### src/rtl/mul_out_ser.sv
// mul_out_ser: buffers 96-bit multiplier products in a FIFO and serializes each as 12 bytes.
// Byte order is MSB-first by default; define MUL_OUT_SER_LSB_FIRST_EN for LSB-first.
module mul_out_ser #(
  parameter int DEPTH = 4
) (
  input  logic                   clk,
  input  logic                   rst_n,
  input  logic                   in_valid,
  input  logic [95:0]            in_data,
  input  logic                   out_ready,
  output logic                   out_valid,
  output logic [7:0]             out_data,
  output logic                   out_last,
  output logic [$clog2(DEPTH):0] level,
  output logic                   ovf
);
  // state   | meaning
  // ST_IDLE | shifter empty, waiting for a word in the FIFO
  // ST_SEND | shifter holds a word, presenting byte r_byte_cnt
  localparam int          AW           = $clog2(DEPTH);
  localparam logic [AW:0] LP_FULL      = (AW+1)'(DEPTH);
  localparam logic [3:0]  LP_LAST_BYTE = 4'd11;

  typedef enum logic {ST_IDLE = 1'b0, ST_SEND = 1'b1} state_t;

  state_t        r_state;
  state_t        w_state_nxt;
  logic [95:0]   r_mem [DEPTH];
  logic [AW-1:0] r_wr_ptr;
  logic [AW-1:0] r_rd_ptr;
  logic [AW:0]   r_level;
  logic [95:0]   r_shift;
  logic [3:0]    r_byte_cnt;
  logic          r_ovf;
  logic          w_xfer;
  logic          w_last_xfer;
  logic          w_pop;
  logic          w_push;
  logic          w_fifo_empty;
  logic [7:0]    w_head_byte;

  assign w_fifo_empty = (r_level == '0);
  assign w_xfer       = (r_state == ST_SEND) && out_ready;
  assign w_last_xfer  = w_xfer && (r_byte_cnt == LP_LAST_BYTE);

  always_comb begin
    w_state_nxt = r_state;
    w_pop       = 1'b0;
    case (r_state)
      ST_IDLE: begin
        if (!w_fifo_empty) begin
          w_pop       = 1'b1;
          w_state_nxt = ST_SEND;
        end
      end
      ST_SEND: begin
        if (w_last_xfer) begin
          if (!w_fifo_empty) w_pop = 1'b1;
          else               w_state_nxt = ST_IDLE;
        end
      end
      default: w_state_nxt = ST_IDLE;
    endcase
  end

  // A full FIFO still takes a word when its head leaves on the same edge.
  assign w_push = in_valid && ((r_level != LP_FULL) || w_pop);

  always_ff @(posedge clk or negedge rst_n) begin
    if (!rst_n) r_state <= ST_IDLE;
    else        r_state <= w_state_nxt;
  end

  always_ff @(posedge clk or negedge rst_n) begin
    if (!rst_n) begin
      r_wr_ptr <= '0;
      r_rd_ptr <= '0;
      r_level  <= '0;
      r_ovf    <= 1'b0;
    end else begin
      if (w_push) r_wr_ptr <= r_wr_ptr + AW'(1);
      if (w_pop)  r_rd_ptr <= r_rd_ptr + AW'(1);
      case ({w_push, w_pop})
        2'b10:   r_level <= r_level + (AW+1)'(1);
        2'b01:   r_level <= r_level - (AW+1)'(1);
        default: r_level <= r_level;
      endcase
      if (in_valid && !w_push) r_ovf <= 1'b1;
    end
  end

  always_ff @(posedge clk) begin
    if (w_push) r_mem[r_wr_ptr] <= in_data;
  end

  always_ff @(posedge clk or negedge rst_n) begin
    if (!rst_n) begin
      r_shift    <= '0;
      r_byte_cnt <= '0;
    end else if (w_pop) begin
      r_shift    <= r_mem[r_rd_ptr];
      r_byte_cnt <= '0;
    end else if (w_xfer) begin
`ifdef MUL_OUT_SER_LSB_FIRST_EN
      r_shift    <= {8'h00, r_shift[95:8]};
`else
      r_shift    <= {r_shift[87:0], 8'h00};
`endif
      r_byte_cnt <= w_last_xfer ? 4'd0 : r_byte_cnt + 4'd1;
    end
  end

`ifdef MUL_OUT_SER_LSB_FIRST_EN
  assign w_head_byte = r_shift[7:0];
`else
  assign w_head_byte = r_shift[95:88];
`endif

  assign out_valid = (r_state == ST_SEND);
  assign out_data  = (r_state == ST_SEND) ? w_head_byte : 8'h00;
  assign out_last  = (r_state == ST_SEND) && (r_byte_cnt == LP_LAST_BYTE);
  assign level     = r_level;
  assign ovf       = r_ovf;

endmodule

### config.mk
export PLATFORM = ihp-sg13g2
export DESIGN_NAME = mul_out_ser
export DESIGN_NICKNAME = d
export VERILOG_FILES = /design/src/rtl/mul_out_ser.sv
export SDC_FILE = /design/constraint.sdc
export NUM_CORES = 1
export LEC_CHECK = 0
export BUFFER_PORTS_ARGS = -buffer_cell sg13g2_buf_2
export CORE_ASPECT_RATIO = 1.25
export CORE_UTILIZATION = 45
export CTS_CLUSTER_DIAMETER = 120
export DETAILED_ROUTE_END_ITERATION = 10
export GPL_TIMING_DRIVEN = 0
export PLACE_DENSITY = 0.7
export SETUP_SLACK_MARGIN = 0.3
export SYNTH_ARGS = -nofsm -noshare
export SYNTH_HDL_FRONTEND = slang
export SYNTH_SLANG_ARGS = --single-unit
### constraint.sdc
create_clock -name clk -period 2.8 [get_ports clk]
set_clock_uncertainty 0.2 [all_clocks]
set_input_delay 0.28 -clock clk [delete_from_list [all_inputs] [get_ports clk]]
set_output_delay 0.28 -clock clk [all_outputs]
set_load 0.02 [all_outputs]
Yosys cells after proc, flatten, opt, wreduce, memory -nomap -nowiden
Memories as Yosys holds them, arrays and structs flattened.
Cells that the tools add are included.
{"block": "word_totals", "reg_bits": 109, "ramBits": 384, "in_bits": 100, "out_inout_bits": 14, "word_cells": 42, "memories": 1}
{"block": "classes", "addsub": 5, "n_eq_ne": 4, "mux": 14, "n_bitwise": 1, "n_reduce_logical": 10}
{"name": "r_mem", "depth": 4, "width": 96, "rd": 1, "rd_ports_with_merged_regs": 0, "wr": 1, "line_no": "28", "rtl": "logic [95:0] r_mem [DEPTH];"}
{"op": "$mux W96", "n": 2}
{"op": "$mux W4", "n": 3}
{"op": "$mux W8", "n": 1}
{"op": "$pmux W3 S2", "n": 1}
{"op": "$logic_and A1 B1 Y1", "n": 5}
{"op": "$mux W1", "n": 5}
{"op": "$add A2 B1 Y2 const B", "n": 2}
{"op": "$add A4 B1 Y4 const B", "n": 1}
{"op": "$eq A4 B4 Y1 const B", "n": 1}
{"op": "$pmux W1 S2", "n": 2}
{"op": "$reduce_bool A2 Y1", "n": 2}
{"op": "$add A3 B1 Y3 const B", "n": 1}
{"op": "$logic_not A3 Y1", "n": 1}
{"op": "$ne A3 B3 Y1 const B", "n": 1}
{"op": "$sub A3 B1 Y3 const B", "n": 1}
{"op": "$eq A2 B1 Y1 const B", "n": 1}
{"op": "$eq A2 B2 Y1 const B", "n": 1}
{"op": "$logic_not A1 Y1", "n": 1}
{"op": "$logic_or A1 B1 Y1", "n": 1}
{"op": "$not A1 Y1", "n": 1}

Logic depth before layout (Yosys ltp)
Gate-level depths: netlist of run 1.
{"block": "depth", "word_depth": 8, "ltp_mapped": 10}

Worst setup path after synthesis of run 1
No wires, ideal clock.
{"block": "synth_timing", "path_kind": "input-to-reg", "from": "input out_ready", "to": "memory r_mem[0][55]", "setup_ns": 0.122, "arrival_time_ns": 1.199, "slack_ns": 1.279, "stages": 9, "cell_sequence": "and3_2 -> buf_4 -> a21o_1 -> buf_8 -> o21ai_1 -> buf_8 -> buf_16 -> buf_16 -> mux2_1"}
{"block": "synth_between", "elab_chain_cells": 8}
{"item": "start, declared", "line_no": "10", "rtl": "input logic out_ready,"}
{"item": "$logic_and A1 B1 Y1", "line_no": "43", "rtl": "assign w_xfer = (r_state == ST_SEND) && out_ready;"}
{"item": "$logic_and A1 B1 Y1", "line_no": "44", "rtl": "assign w_last_xfer = w_xfer && (r_byte_cnt == LP_LAST_BYTE);"}
{"item": "$mux W1", "line_no": "57", "rtl": "if (w_last_xfer) begin"}
{"item": "$pmux W1 S2", "line_no": "49", "rtl": "case (r_state)"}
{"item": "$logic_or A1 B1 Y1", "line_no": "67", "rtl": "assign w_push = in_valid && ((r_level != LP_FULL) || w_pop);"}
{"item": "$logic_and A1 B1 Y1", "line_no": "67"}
{"item": "$mux W1", "line_no": "93", "rtl": "if (w_push) r_mem[r_wr_ptr] <= in_data;"}
{"item": "$mux W1 (not written as such)", "line_no": "93"}
{"item": "end, declared", "line_no": "28"}
Every way passes these cells.

Worst setup path after layout of run 1
{"block": "layout_timing", "from": "register r_level[1], in the netlist level[1]", "to": "memory r_mem[2][61]"}
{"block": "layout_between", "elab_chain_cells": 8, "word_cells_on_any_way": 9, "classes_between": "eq/ne (1); mux (5); reduce/logical (3)"}
{"item": "start, declared", "line_no": "31", "rtl": "logic [AW:0] r_level;"}
{"item": "start signal, assigned", "line_no": "84", "rtl": "2'b10: r_level <= r_level + (AW+1)'(1);"}
{"item": "start signal, assigned", "line_no": "85", "rtl": "2'b01: r_level <= r_level - (AW+1)'(1);"}
{"item": "start signal, assigned", "line_no": "86", "rtl": "default: r_level <= r_level;"}
{"item": "$logic_not A3 Y1", "line_no": "42", "rtl": "assign w_fifo_empty = (r_level == '0);"}
{"item": "$mux W1", "line_no": "51, 58"}
{"item": "$mux W1", "line_no": "57"}
{"item": "$pmux W1 S2", "line_no": "49"}
{"item": "$logic_or A1 B1 Y1 *", "line_no": "67"}
{"item": "$logic_and A1 B1 Y1 *", "line_no": "67"}
{"item": "$mux W1 *", "line_no": "93"}
{"item": "$mux W1 (not written as such) *", "line_no": "93"}
Mark *: on every way between the ends. The rest lies on a longest branch, timed or not.

==> impl.org, run 1 <==
** GRT
- Across every metal layer, demand over resource in global routing totals 0.0910.
- Vias in the first global route :: roughly 17000
- First-pass GRT wire length :: about 120000 um
- After global routing the overflow that remains totals 0.
- Largest net degree at the start of global routing :: 17
- Initial antenna violation count :: 0

** Clock network
- CTS saw roughly 490 sinks.
- Maximum buffer depth of the clock tree :: 3
- Clock-pin transition on the worst setup and hold timing paths :: roughly 0.02 ns
- TritonCTS built the clock tree.
- Clock latency reported for the late side of the worst-skew pair :: ~0.32 ns
- Max H-tree Level :: 4
- In this run the clock root is driven by a buf_16.
- TritonCTS buffer count :: 79

** Die
- Tap cells :: 0
- The initial utilization of the core area, before any placement, comes to 0.454.
- Core area :: about 93000 sq um
- Chip height :: 378 um
- Placement Rows :: 90
- From left edge to right edge, the die measures between 300 and 400 um.
- For this design the top-level I/O count stands at approximately 110.
- The die covers approximately 120000 sq um.

** Place
- Number of I/O port buffers :: 113
- Counting tap cells, the placed design contains a total of 2407 instances.
- GP Congestion :: around 0.48
- Post-placement worst setup slack :: around 0.089 ns
- Summed over all nets, the half-perimeter wirelength after detailed placement is roughly 63000 um.
- Area post-placement :: about 47000 sq um

** Power and ir drop
- In this run the power spent charging and discharging nets is between 6 and 7 mW.
- Part of the power in registers :: 0.519
- Of the total power, the clock network draws 0.215.
- Maximum ir drop on the vdd rail :: between 8 and 9 mV
- Overall power after layout :: between 20 and 30 mW
- Reported leakage power :: 2970 nW
- Of the total power, the share spent switching nets is 0.218.
- Part of the power in combinational logic :: 0.265
- Power spread over the standard cell area amounts to around 560 nW/um^2.
- Cell-internal power :: roughly 23 mW

** Hold path
- Min-delay worst type :: reg2reg
- Cell count of the worst hold path :: 2
- Min-Delay Endpoint :: r_shift[3]
- Startpoint of the worst hold path :: r_shift[3]

** Critical path
- Required @ worst endpoint :: approximately 2.8 ns
- Flop-to-flop setup slack :: between 0.4 and 0.5 ns
- STA classifies the critical path endpoint as a register.
- The worst setup path is of the reg2reg kind.
- Reg-to-reg endpoint :: r_mem[2][61]
- For the worst setup path, the data arrival time is 2.35 ns.
- Maximum fanout along the worst path :: 8
- The worst register-to-register path has a depth of 11.
- R2R Path Start :: level[1]
- The worst setup path is launched from a register.

** STA
- Final Cycle Share :: 0.841
- PnR worst setup slack :: 0.446 ns
- At the pin with the least slew margin, the transition time is around 0.48 ns.
- Final max-slew violation count :: 0
- Hold timing on the final database bottoms out at a slack of 0.0870 ns.
- Setup repair after global routing missed its margin :: no
- The max-fanout violation count is 1.
- The worst path in the final design needs a cycle of 2.35 ns, including I/O delays and setup.
- Measured against its own limit, the worst slew margin works out to 0.807.
- FMAX :: ~420 MHz
- The number of hold violations in the final report is 0.
- Total negative slack :: 0 ns
- Setup violations remaining at the end of the flow were counted as 0.

** Logic synthesis
- Post-Synthesis Mean Instance Area :: 24.1 sq um
- The number of different library cells used by synthesis comes to 31.
- Share of the yosys chip area belonging to registers :: 0.570
- For this run, the number of Yosys warnings is 1.
- The cell area that synthesis handed to floorplanning was between 40000 and 50000 sq um.
- Flip-flop and latch count after synthesis :: roughly 500
- Counting every instance in the synthesized netlist gives 1757.
- In the synthesized netlist the dominant register cell turns out to be dfrbpq_1.

** Routing
- Routed Metal3 length :: approximately 35000 um
- After detailed routing, the number of remaining DRC violations is 0.
- In this run, the number of DRC markers left after iteration 0 of detailed routing was approximately 840.
- Highest routed metal layer :: Metal4
- In the detailed route, the total length drawn on Metal4 is ~2400 um.
- Wire length on Metal2 :: ~44000 um
- Post-route antenna net violation count :: 0
- Routed wire length :: around 82000 um
- Dividing the detail-routed wire length by the instance count gives approximately 32 um.
- Vias :: between 15000 and 20000
- The first detailed-routing pass ran for 4 iterations.
- After detailed routing, the number of vias per cell comes to just over 6.

** Status
- Run status :: finished with violations
- Violated checks :: max-fanout violations

** Cells and area
- At the end of the flow, the number of nets in the layout was about 2700.
- Non-Filler Instances :: approximately 2600
- Of the cells placed in the final design, the portion with a size suffix greater than 1 is 0.118.
- Compared with the post-synthesis result, the final layout area differs by 24.1%.
- Number of fill cells :: between 4000 and 5000
- After routing the design area is 52600 sq um.
- Core utilization of the finished layout :: 0.564
- Count of antenna diodes in the layout :: 0

** Flow run
- Max-cap violations :: 0
## cells by family after synthesis
kind of cell	count (synthesis)	share of synthesized area
other	1	0.000171
AO/OA/AOI/OAI	121	0.0265
buffers and inverters	253	0.0675
flip-flops	493	0.570
AND/OR/NAND/NOR	402	0.0823
multiplexers	482	0.252
XOR/XNOR	5	0.00171
## cells in the mapped netlist (all sizes together), types with 4 or more instances
| cell type | n | share of area |
|---|---|---|
| a21oi | 8 | 0.0018 |
| and2 | 10 | 0.0021 |
| buf | 152 | 0.054 |
| dfrbpq | 493 | 0.57 |
| inv | 101 | 0.013 |
| mux2 | 386 | 0.17 |
| mux4 | 96 | 0.086 |
| nand2 | 102 | 0.017 |
| nand3 | 180 | 0.039 |
| nor2 | 5 | 0.00094 |
| nor2b | 4 | 0.00086 |
| nor3 | 91 | 0.019 |
| o21ai | 109 | 0.023 |
| xnor2 | 5 | 0.0017 |
## how the worst max path moves through the flow
stage / startpoint / end / slack (ns) / cells past startpoint
floorplan: out_ready / r_mem[0][55] / 1.28 / 9
global placement: rst_n / r_shift[66] / 0.67 / 1
detailed placement: out_ready / r_mem[1][57] / 0.09 / 12
CTS: out_valid / r_shift[6] / 0.36 / 13
global route: level[1] / r_mem[3][62] / 0.30 / 12
finish: level[1] / r_mem[2][61] / 0.45 / 11
## layer usage
layer / vias to the layer above / track usage
Metal5: - / 0
Metal4: 0 / 0.00254
Metal3: 299 / 0.142
Metal2: 7275 / 0.226
Metal1: 8051 / -
## cells in the final DEF (no fill, tap or decap)
cell,count
nand3_1,180
nor2_2,1
and3_1,1
nand3b_1,1
and3_2,1
o21ai_1,109
mux2_1,386
a221oi_1,2
a21oi_2,1
buf_1,201
mux4_1,96
buf_8,29
and4_1,1
tiehi,384
dlygate4sd3_1,97
inv_1,101
nor4_2,1
buf_2,161
nand2_1,102
dfrbpq_1,493
buf_16,96
xnor2_1,5
a21o_1,2
or2_1,2
nor3_1,91
and2_1,10
nor2b_1,4
a21oi_1,7
nand2b_1,2
nor4_1,1
buf_4,14
nor2_1,4
## power by group through the flow
| stage | clock [mW] | combinational [mW] | sequential, mW |
|---|---|---|---|
| 2_1_floorplan | 0 | 5.84 | 14.9 |
| 3_3_place_gp | 0 | 7.37 | 15.2 |
| 3_5_place_dp | 0 | 7.74 | 15.4 |
| 4_1_cts | 6.38 | 7.88 | 15.3 |
| 5_1_grt | 6.63 | 8.40 | 15.5 |
| 6_report | 6.34 | 7.81 | 15.3 |
## registers in the layout (all words and copies together), names as in the netlist
register,flops
out_valid,1
r_byte_cnt,4
r_wr_ptr,2
r_shift,96
r_mem,384
level,3
ovf,1
r_rd_ptr,2
## timing repair
action,in CTS,in global routing
setup buffers,0,0
setup endpoints to repair,128,22
gates resized for setup,4,3
hold buffers,97,0
hold endpoints to repair,386,0
## final cells by class
class	count	area, sq um	share of cell area
inverters	101	550	0.0105
plain buffers	152	2310	0.0439
flip-flops and latches	493	24200	0.459
tie cells	384	2790	0.0530
clock buffers	82	3700	0.0703
multi-input cells	1010	15300	0.292
repair buffers	364	3740	0.0711
## worst max-delay path, stage by stage (launching register included)
cell and delay (ns):
dfrbpq_1 0.19, buf_8 0.08, buf_1 0.14, nor2_2 0.11, nand2_1 0.16, o21ai_1 0.18
buf_8 0.15, buf_16 0.08, buf_2 0.26, buf_16 0.15, buf_1 0.28, mux2_1 0.23
(Power assumes the default switching activity.)
==> inputs of run 2 (changes only) <==
ABC_AREA = 1   (was default)
PLACE_DENSITY = 0.72   (was 0.7)
clock period = 2.1 ns   (was 2.8 ns; I/O delays follow)
==> impl.org, run 2 <==
** Status
- Run status: finished with violations (unchanged).
- Violated checks: max-fanout violations (unchanged).

** Cells and area
- Largest registers in the final layout :: r_mem (384), r_shift (96), r_byte_cnt (4) (unchanged)
- Largest reg by FF count :: r_mem (unchanged)
- Commonest non-fill, non-tap cells in the layout: 594 x o21ai_1, 488 x dfrbpq_1, 384 x tiehi, 272 x nand2_1, 272 x a21oi_1 (was 493 x dfrbpq_1, 386 x mux2_1, 384 x tiehi, 201 x buf_1, 180 x nand3_1).
- Layout-stage area growth over the synthesis result :: 40.2% (was 24.1%)
- Count of antenna diodes in the layout :: 0 (unchanged)
- The proportion of layout cells with a drive suffix above 1 was 0.227 (was 0.118).
- Leading cell type in the layout, fill and taps excluded :: o21ai_1 (was dfrbpq_1)
- Max FFs per register :: 384 (unchanged)
- Final net count :: 3630 (was 2685)

** Logic synthesis
- The count of distinct cell types in the synthesized netlist came to 25 (was 31).
- The sequential element share of the synthesized area came to 0.554 (was 0.570).
- Cell types occupying the most area after synthesis :: dfrbpq_1 55%, o21ai_1 12%, nand2_1 5.8% (was dfrbpq_1 57%, mux2_1 17%, mux4_1 8.6%)
- Cell accounting for the most synthesized area :: dfrbpq_1 (unchanged)
- Synth Flop Type :: dfrbpq_1 (unchanged)
- Share of Yosys cell area claimed by the top area cell type :: 0.554 (was 0.570)
- Post-Synthesis Mean Instance Area :: 17.2 sq um (was 24.1 sq um)
- The synthesized area was 43600 sq um (was 42400 sq um).
- The number of instances in the synthesized netlist came to 2540 (was 1757).
- The total number of yosys warnings is 1 (unchanged).
- Synth top cells by count: 594 x o21ai_1, 493 x dfrbpq_1, 351 x nand2_1 (was 493 x dfrbpq_1, 386 x mux2_1, 180 x nand3_1).
- Flip-flop and latch count after synthesis :: 493 (unchanged)
- Most numerous cell in the Yosys netlist :: o21ai_1 (was dfrbpq_1)

** GRT
- Congestion Overflow GR :: 0 (unchanged)
- Total global-route track usage :: 0.112 (was 0.0910)
- The largest net degree at the start of global routing was 17 (unchanged).
- Initial antenna violation count :: 0 (unchanged)
- First-pass GRT wire length :: 157000 um (was 124000 um)
- The via count of the first global-routing pass was 20900 (was 16800).

** Routing
- Routed length per placed instance :: 33.1 um (was 31.8 um)
- The length of routed Metal4 wiring came to 10500 um (was 2370 um).
- The wire length reported by the detailed router is 117000 um (was 82200 um).
- The average vias per placed instance came to 6.31 (was 6.04).
- Highest routed metal layer :: Metal5 (was Metal4)
- The post-detailed-route DRC marker count is 0 (unchanged).
- Vias :: 22300 (was 15600)
- The first-pass detailed-route iteration total came to 6 (was 4).
- Iter 0 DRT Violations :: 1588 (was 836)
- Routed Metal3 length :: 46000 um (was 35400 um)
- Post-route antenna net violation count :: 0 (unchanged)
- The Metal2 wire length is 60200 um (was 44500 um).

** Die
- Area of the die :: 120000 sq um (was 117000 sq um)
- Chip height :: 383 um (was 378 um)
- The cell row count was 91 (was 90).
- Tap cells :: 0 (unchanged)
- The horizontal extent of the die is 313 um (was 309 um).
- Number of top-level pins :: 114 (unchanged)
- The initial standard-cell utilization of the core came to 0.456 (was 0.454).
- Core area :: 95600 sq um (was 93200 sq um)

** Place
- The weighted congestion at the end of routability-driven global placement was 0.480 (was 0.485).
- The minimum setup slack after placement is -0.595 ns (was 0.0886 ns).
- The count of input and output buffers was 113 (unchanged).
- Placed wire-length estimate :: 80100 um (was 62500 um)

** Power and ir drop
- The leakage power figure came to 2780 nW (was 2970 nW).
- Areal power density over the cells :: 699 nW/um^2 (was 560 nW/um^2)
- The peak ir drop on the vdd network was 17.0 mV (was 8.69 mV).

** Hold path
- Min-delay worst type :: reg2reg (unchanged)

** Critical path
- The cell family with the largest share of critical-path delay is buffers and inverters (unchanged).
- The category of the worst setup path capture point is a register (unchanged).
- The endpoint required time on the critical path came to 2.07 ns (was 2.80 ns).
- Critical path class :: reg2reg (unchanged)
- Biggest cell delay along the critical path :: 0.19 ns (was 0.28 ns)
- Cell with the largest stage delay on the worst path :: dfrbpq_2 (was buf_1)
- Worst path bufs/invs :: 10 (was 7)
- Dominant cell type by count on the critical path :: buf_16
- Maximum fanout along the worst path :: 8 (unchanged)
- Sequence of cells on the critical path :: buf_8 > nand2_2 > inv_2 > nand3_1 > nand3_1 > buf_1 > nand2_2 > inv_2 > nand3_1 > buf_4 > buf_8 > buf_16 > buf_16 > buf_16 > buf_16 > o21ai_1 (was buf_8 > buf_1 > nor2_2 > nand2_1 > o21ai_1 > buf_8 > buf_16 > buf_2 > buf_16 > buf_1 > mux2_1)
- The category of the worst setup path launch point was a register (unchanged).
- Data arrival at the endpoint of the critical path :: 1.95 ns (was 2.35 ns)

** STA
- Transition at the pin with the smallest max-transition slack :: 0.296 ns (was 0.485 ns)
- The final critical-path share of the clock period came to 0.942 (was 0.841).
- FMAX :: 505 MHz (was 425 MHz)
- Final max-slew violation count :: 0 (unchanged)
- The number of hold violations in the final report came to 0 (unchanged).
- The max-fanout violation count is 1 (unchanged).
- The final worst slack came to 0.122 ns (was 0.446 ns).
- Worst slew slack as a fraction of its limit :: 0.882 (was 0.807)
- The number of setup violations in the final report came to 0 (unchanged).
- The sum of negative setup slack was 0 ns (unchanged).
- The minimum period implied by the final worst setup slack came to 1.98 ns (was 2.35 ns).
- Setup repair after global routing missed its margin: yes (was no).

** Clock network
- The root buffer cell is buf_16 (unchanged).
- Clock latency reported for the late side of the worst-skew pair :: 0.32 ns (about the same)
- TritonCTS buffer count :: 79 (unchanged)
- The clock slew seen by the registers of the worst setup and hold paths was 0.03 ns (was 0.02 ns).
- The maximum buffer depth of the clock tree was 3 (unchanged).
- TritonCTS clock tree :: built (unchanged)
- The H-tree level count was 4 (unchanged).
- The CTS sink count is 493 (unchanged).

** Flow run
- The reported max-cap violation count came to 0 (unchanged).
## run 2: changes by cell type in the layout (fill, tap and decap cells not counted), sizes merged, moves of 10 or more
cell	delta
a21o	+86
mux4	-96
and2	-10
inv	+158
a21oi	+270
nand3	-174
o21ai	+485
nand2	+371
buf	+205
nor2	+44
mux2	-386
## run 2: final timing paths
path | startpoint | depth (start not counted) | to | slack (ns)
worst max register to register | out_valid | 16 | r_mem[2][93] | 0.12
worst min-delay path | r_mem[2][6] | 2 | r_mem[2][6] | 0.09
max in group asynchronous | rst_n | 7 | r_shift[81] | 0.23
worst min register to register | r_mem[2][6] | 2 | r_mem[2][6] | 0.09
min in group asynchronous | rst_n | 3 | r_shift[87] | 0.27
worst max-delay path | out_valid | 16 | r_mem[2][93] | 0.12
## run 2: through the flow
step	hold slack, ns	cell area [sq um]	cells	util	power (mW)
floorplan	0.0604	46300	2923	-	26.1
global placement	0.0697	47400	3036	0.496	28.7
detailed placement	0.0752	48900	3242	0.511	30.0
CTS	-0.0306	55300	3439	0.579	39.0
global route	0.0964	61100	3531	0.639	44.2
finish	0.0853	61100	3531	0.639	42.7
## run 2: report_power, final
group	switching (mW)	internal, mW
logic	7.26	6.92
clock network	2.91	5.64
registers	1.65	18.3
total	11.8	30.9
## run 2: cell type report
class,count,area (sq um)
Clock buffer,82,3700
Timing Repair Buffer,526,9440
Inverter,259,1420
Tie cell,384,2790
Fill cell,4288,34500
Multi-Input combinational cell,1590,15000
Buffer,197,4610
Sequential cell,493,24200
## run 2: cells by family after synthesis
family	synth area share
AO/OA/AOI/OAI	0.207
AND/OR/NAND/NOR	0.118
flip-flops	0.554
buffers and inverters	0.117
XOR/XNOR	0.00267
other	0.000167
## run 2: tightest hold or removal path, delay by kind of cell (launching register included)
family | cells | cell delay (ns)
compound gates | 1 | 0.04
simple gates | 1 | 0.04
flops | 1 | 0.17
## run 2: per-layer routing
metal | vias to the layer above | global-route usage
Metal5 | - | 0
Metal4 | 12 | 0.00963
Metal3 | 1277 | 0.166
Metal2 | 10500 | 0.285
Metal1 | 10400 | -
## run 2: what timing repair did
item,CTS,global route
endpoints found under the setup margin,476,480
endpoints found under the hold margin,388,2
setup buffers,17,91
hold buffers,98,1
gates resized for setup,232,488
pin swaps,16,75
==> inputs of run 3 (changes only) <==
BUFFER_PORTS_ARGS = default   (was -buffer_cell sg13g2_buf_2)
DONT_BUFFER_PORTS = 1   (was default)
MAX_ROUTING_LAYER = Metal4   (was default)
PLACE_DENSITY = 0.71   (was 0.72)
==> impl.org, run 3 (synthesized netlist as in run 2, its figures left out) <==
** Hold path
- Startpoint of the worst hold path :: in_valid (was r_mem[2][6])
- Min-Delay Endpoint :: level[0] (was r_mem[2][6])
- Cell count of the worst hold path :: 5 (was 2)
- Min-delay worst type :: in2reg (was reg2reg)

** Routing
- Post-route DRC :: 0 (unchanged)
- First-pass iteration count of the detailed router :: 5 (was 6)
- The via count came to 22500 (was 22300).
- The average routed wire per standard cell came to 36.0 um (was 33.1 um).
- The wire length reported by the detailed router was 124000 um (was 117000 um).
- Via/cell ratio :: 6.55 (was 6.31)
- The number of nets with antenna violations after detailed routing is 0 (unchanged).
- The initial DRC count came to 2082 (was 1588).

** Critical path
- R2R Path Start :: out_valid (unchanged)
- The category of the worst setup path launch point is a register (unchanged).
- Sequence of cells on the critical path :: buf_8 > nand2_2 > inv_2 > nand3_1 > buf_1 > nand2_2 > buf_1 > buf_1 > buf_1 > buf_2 > buf_1 > buf_1 > buf_2 > nand3_1 > buf_2 > nand2_2 > nand2_2 > nand2_2 > xnor2_1 (was buf_8 > nand2_2 > inv_2 > nand3_1 > nand3_1 > buf_1 > nand2_2 > inv_2 > nand3_1 > buf_4 > buf_8 > buf_16 > buf_16 > buf_16 > buf_16 > o21ai_1)
- Element type at the critical path end :: register (unchanged)
- Data arrival at the endpoint of the critical path :: 1.99 ns (was 1.95 ns)
- Reg-to-reg endpoint :: level[2] (was r_mem[2][93])
- Required @ worst endpoint :: 2.09 ns (was 2.07 ns)
- Biggest cell delay along the critical path :: 0.22 ns (was 0.19 ns)
- The most repeated library cell on the critical path was buf_1 (was buf_16).
- The worst-path cell with the longest stage delay is dfrbpq_2 (unchanged).
- The cell family with the largest share of critical-path delay is buffers and inverters (unchanged).
- Worst path bufs/invs :: 11 (was 10)
- Critical path class :: reg2reg (unchanged)
- Maximum fanout along the worst path :: 3 (was 8)
- The flop-to-flop setup slack was 0.10 ns (was 0.12 ns).
- The depth of the worst register-to-register path was 19 (was 16).

** Place
- The final HPWL from detailed placement is 79200 um (was 80100 um).
- Number of I/O port buffers :: 0 (was 113)
- GP Congestion :: 0.609 (was 0.480)

** Cells and area
- The leading cell type in the layout, fill and taps excluded is o21ai_1 (unchanged).
- Commonest non-fill, non-tap cells in the layout :: 594 x o21ai_1, 491 x dfrbpq_1, 384 x tiehi, 285 x buf_16, 270 x nand2_2 (was 594 x o21ai_1, 488 x dfrbpq_1, 384 x tiehi, 272 x nand2_1, 272 x a21oi_1)
- Largest reg by FF count :: r_mem (unchanged)
- Count of antenna diodes in the layout :: 0 (unchanged)
- The sequential cell area came to 24200 sq um (about the same).
- The proportion of layout cells with a drive suffix above 1 came to 0.241 (was 0.227).
- The number of filler instances in the final layout is 4097 (was 4288).
- The end-of-flow core utilization is 0.651 (was 0.639).
- The post-layout net count was 3530 (was 3630).
- Combined area of the multi-input logic cells :: 15400 sq um (was 15000 sq um)
- Largest registers in the final layout :: r_mem (384), r_shift (96), r_byte_cnt (4) (unchanged)
- The layout-stage area growth over the synthesis result came to 42.8% (was 40.2%).
- The number of flip-flops in the largest register was 384 (unchanged).

** STA
- FMAX :: 501 MHz (was 505 MHz)
- The final critical-path share of the clock period was 0.951 (was 0.942).
- Setup repair after global routing missed its margin :: yes (unchanged)
- The number of hold violations in the final report came to 0 (unchanged).
- Pins over their fanout limit :: 3 (was 1)
- The normalized max-slew margin was 0.815 (was 0.882).
- The number of setup violations in the final report is 0 (unchanged).
- The minimum period implied by the final worst setup slack is 2.00 ns (was 1.98 ns).
- The final max-slew violation count was 0 (unchanged).
- The transition time of the tightest slew-check pin was 0.465 ns (was 0.296 ns).

** Die
- The die height is 383 um (unchanged).
- The well-tap cell count is 0 (unchanged).
- Starting Density :: 0.456 (unchanged)
- Number of top-level pins :: 114 (unchanged)
- Core area :: 95600 sq um (unchanged)
- Area of the die :: 120000 sq um (unchanged)
- Horizontal die dimension :: 313 um (unchanged)
- Placement Rows :: 91 (unchanged)

** GRT
- Largest net degree at the start of global routing :: 72 (was 17)
- Total global-route track usage :: 0.164 (was 0.112)
- Congestion Overflow GR :: 0 (unchanged)
- The number of antenna violations at the first check in global routing was 0 (unchanged).
- First-pass GRT wire length :: 165000 um (was 157000 um)
- Vias in the first global route :: 21300 (was 20900)

** Power and ir drop
- The overall power of the completed layout is 43.6 mW (was 42.7 mW).
- Areal power density over the cells :: 702 nW/um^2 (was 699 nW/um^2)
- Maximum ir drop on the vdd rail :: 15.7 mV (was 17.0 mV)
- The leakage power figure is 2770 nW (was 2780 nW).

** Status
- Violated checks: max-fanout violations (unchanged).
- Run status: finished with violations (unchanged).

** Clock network
- The clock tree from TritonCTS is built (unchanged).
- The CTS sink count is 493 (unchanged).
- The H-tree level count was 4 (unchanged).
- The root buffer cell was buf_16 (unchanged).
- The clock latency reported for the late side of the worst-skew pair is 0.32 ns (about the same).
- The number of CTS-inserted buffers was 79 (unchanged).
- The clock slew seen by the registers of the worst setup and hold paths was 0.02 ns (was 0.03 ns).
- Maximum buffer depth of the clock tree :: 3 (unchanged)

** Flow run
- The reported max-cap violation count came to 0 (unchanged).
==> run 3: cell types whose count changed in the layout (fill, tap and decap cells not counted), moves of 5 or more <==
cell / previous run / this run
buf_2: 188 / 68
nand2_1: 272 / 203
nand2_2: 201 / 270
buf_16: 249 / 285
buf_1: 173 / 146
a21oi_1: 272 / 254
a21oi_2: 6 / 24
buf_8: 53 / 69
nor3_1: 42 / 28
nor3_2: 48 / 62
buf_4: 43 / 34
nor2_1: 45 / 40
nor2_2: 4 / 9
==> run 3: area by class of cell <==
cell class,instances,area share
Clock buffer,82,0.0594
Sequential cell,493,0.388
Multi-Input combinational cell,1590,0.248
Tie cell,384,0.0448
Timing Repair Buffer,426,0.156
Buffer,197,0.0807
Inverter,259,0.0230
==> run 3: tightest hold or removal path, delay by kind of cell <==
| kind | cells | cell delay (ns) |
|---|---|---|
| XOR/XNOR | 1 | 0.07 |
| buffers and inverters | 2 | 0.12 |
| AND/OR/NAND/NOR | 2 | 0.13 |
==> run 3: routing by layer <==
metal   track usage  vias up  part of all wire  wire [um]
Metal5            -        -                 0          0
Metal1            -    10200                 -          -
Metal3        0.173     1612              0.39      47700
Metal4       0.0143        0              0.11      13200
Metal2        0.302    10600              0.51      62600
==> run 3: where the power goes <==
part	switching, mW	total [mW]	internal [mW]
Clock	2.96	8.60	5.64
Combinational	7.59	15.0	7.38
Sequential	1.77	20.1	18.3
Total	12.3	43.6	31.3
==> run 3: how the worst max path moves through the flow <==
stage / start / to / cells after the start
after global placement: out_valid / r_shift[90] / 12
after detailed placement: out_valid / r_mem[1][40] / 15
after floorplan: out_valid / r_mem[1][10] / 12
after global routing: out_valid / r_mem[1][36] / 14
final: out_valid / level[2] / 19
after CTS: out_valid / r_mem[1][9] / 14
==> run 3: stage by stage <==
step                setup TNS [ns]  hold WS [ns]  cells  worst slack (ns)  area, sq um
CTS                              0        -0.180   3382             0.191        58700
detailed placement         -162.66        0.0725   3110            -0.671        47700
floorplan                        0        0.0604   2923             0.564        46300
global route               -0.0896        0.0160   3431           -0.0254        62200
finish                           0        0.0573   3431             0.104        62200
global placement                 0        0.0717   2923            0.0961        46300
==> run 3: repair_timing <==
item / 4_1_cts / 5_1_grt
setup buffers: 90 / 38
endpoints found under the hold margin: 429 / 46
pin swaps: 51 / 85
setup endpoints to repair: 476 / 487
gates resized for setup: 569 / 355
hold buffers: 100 / 5
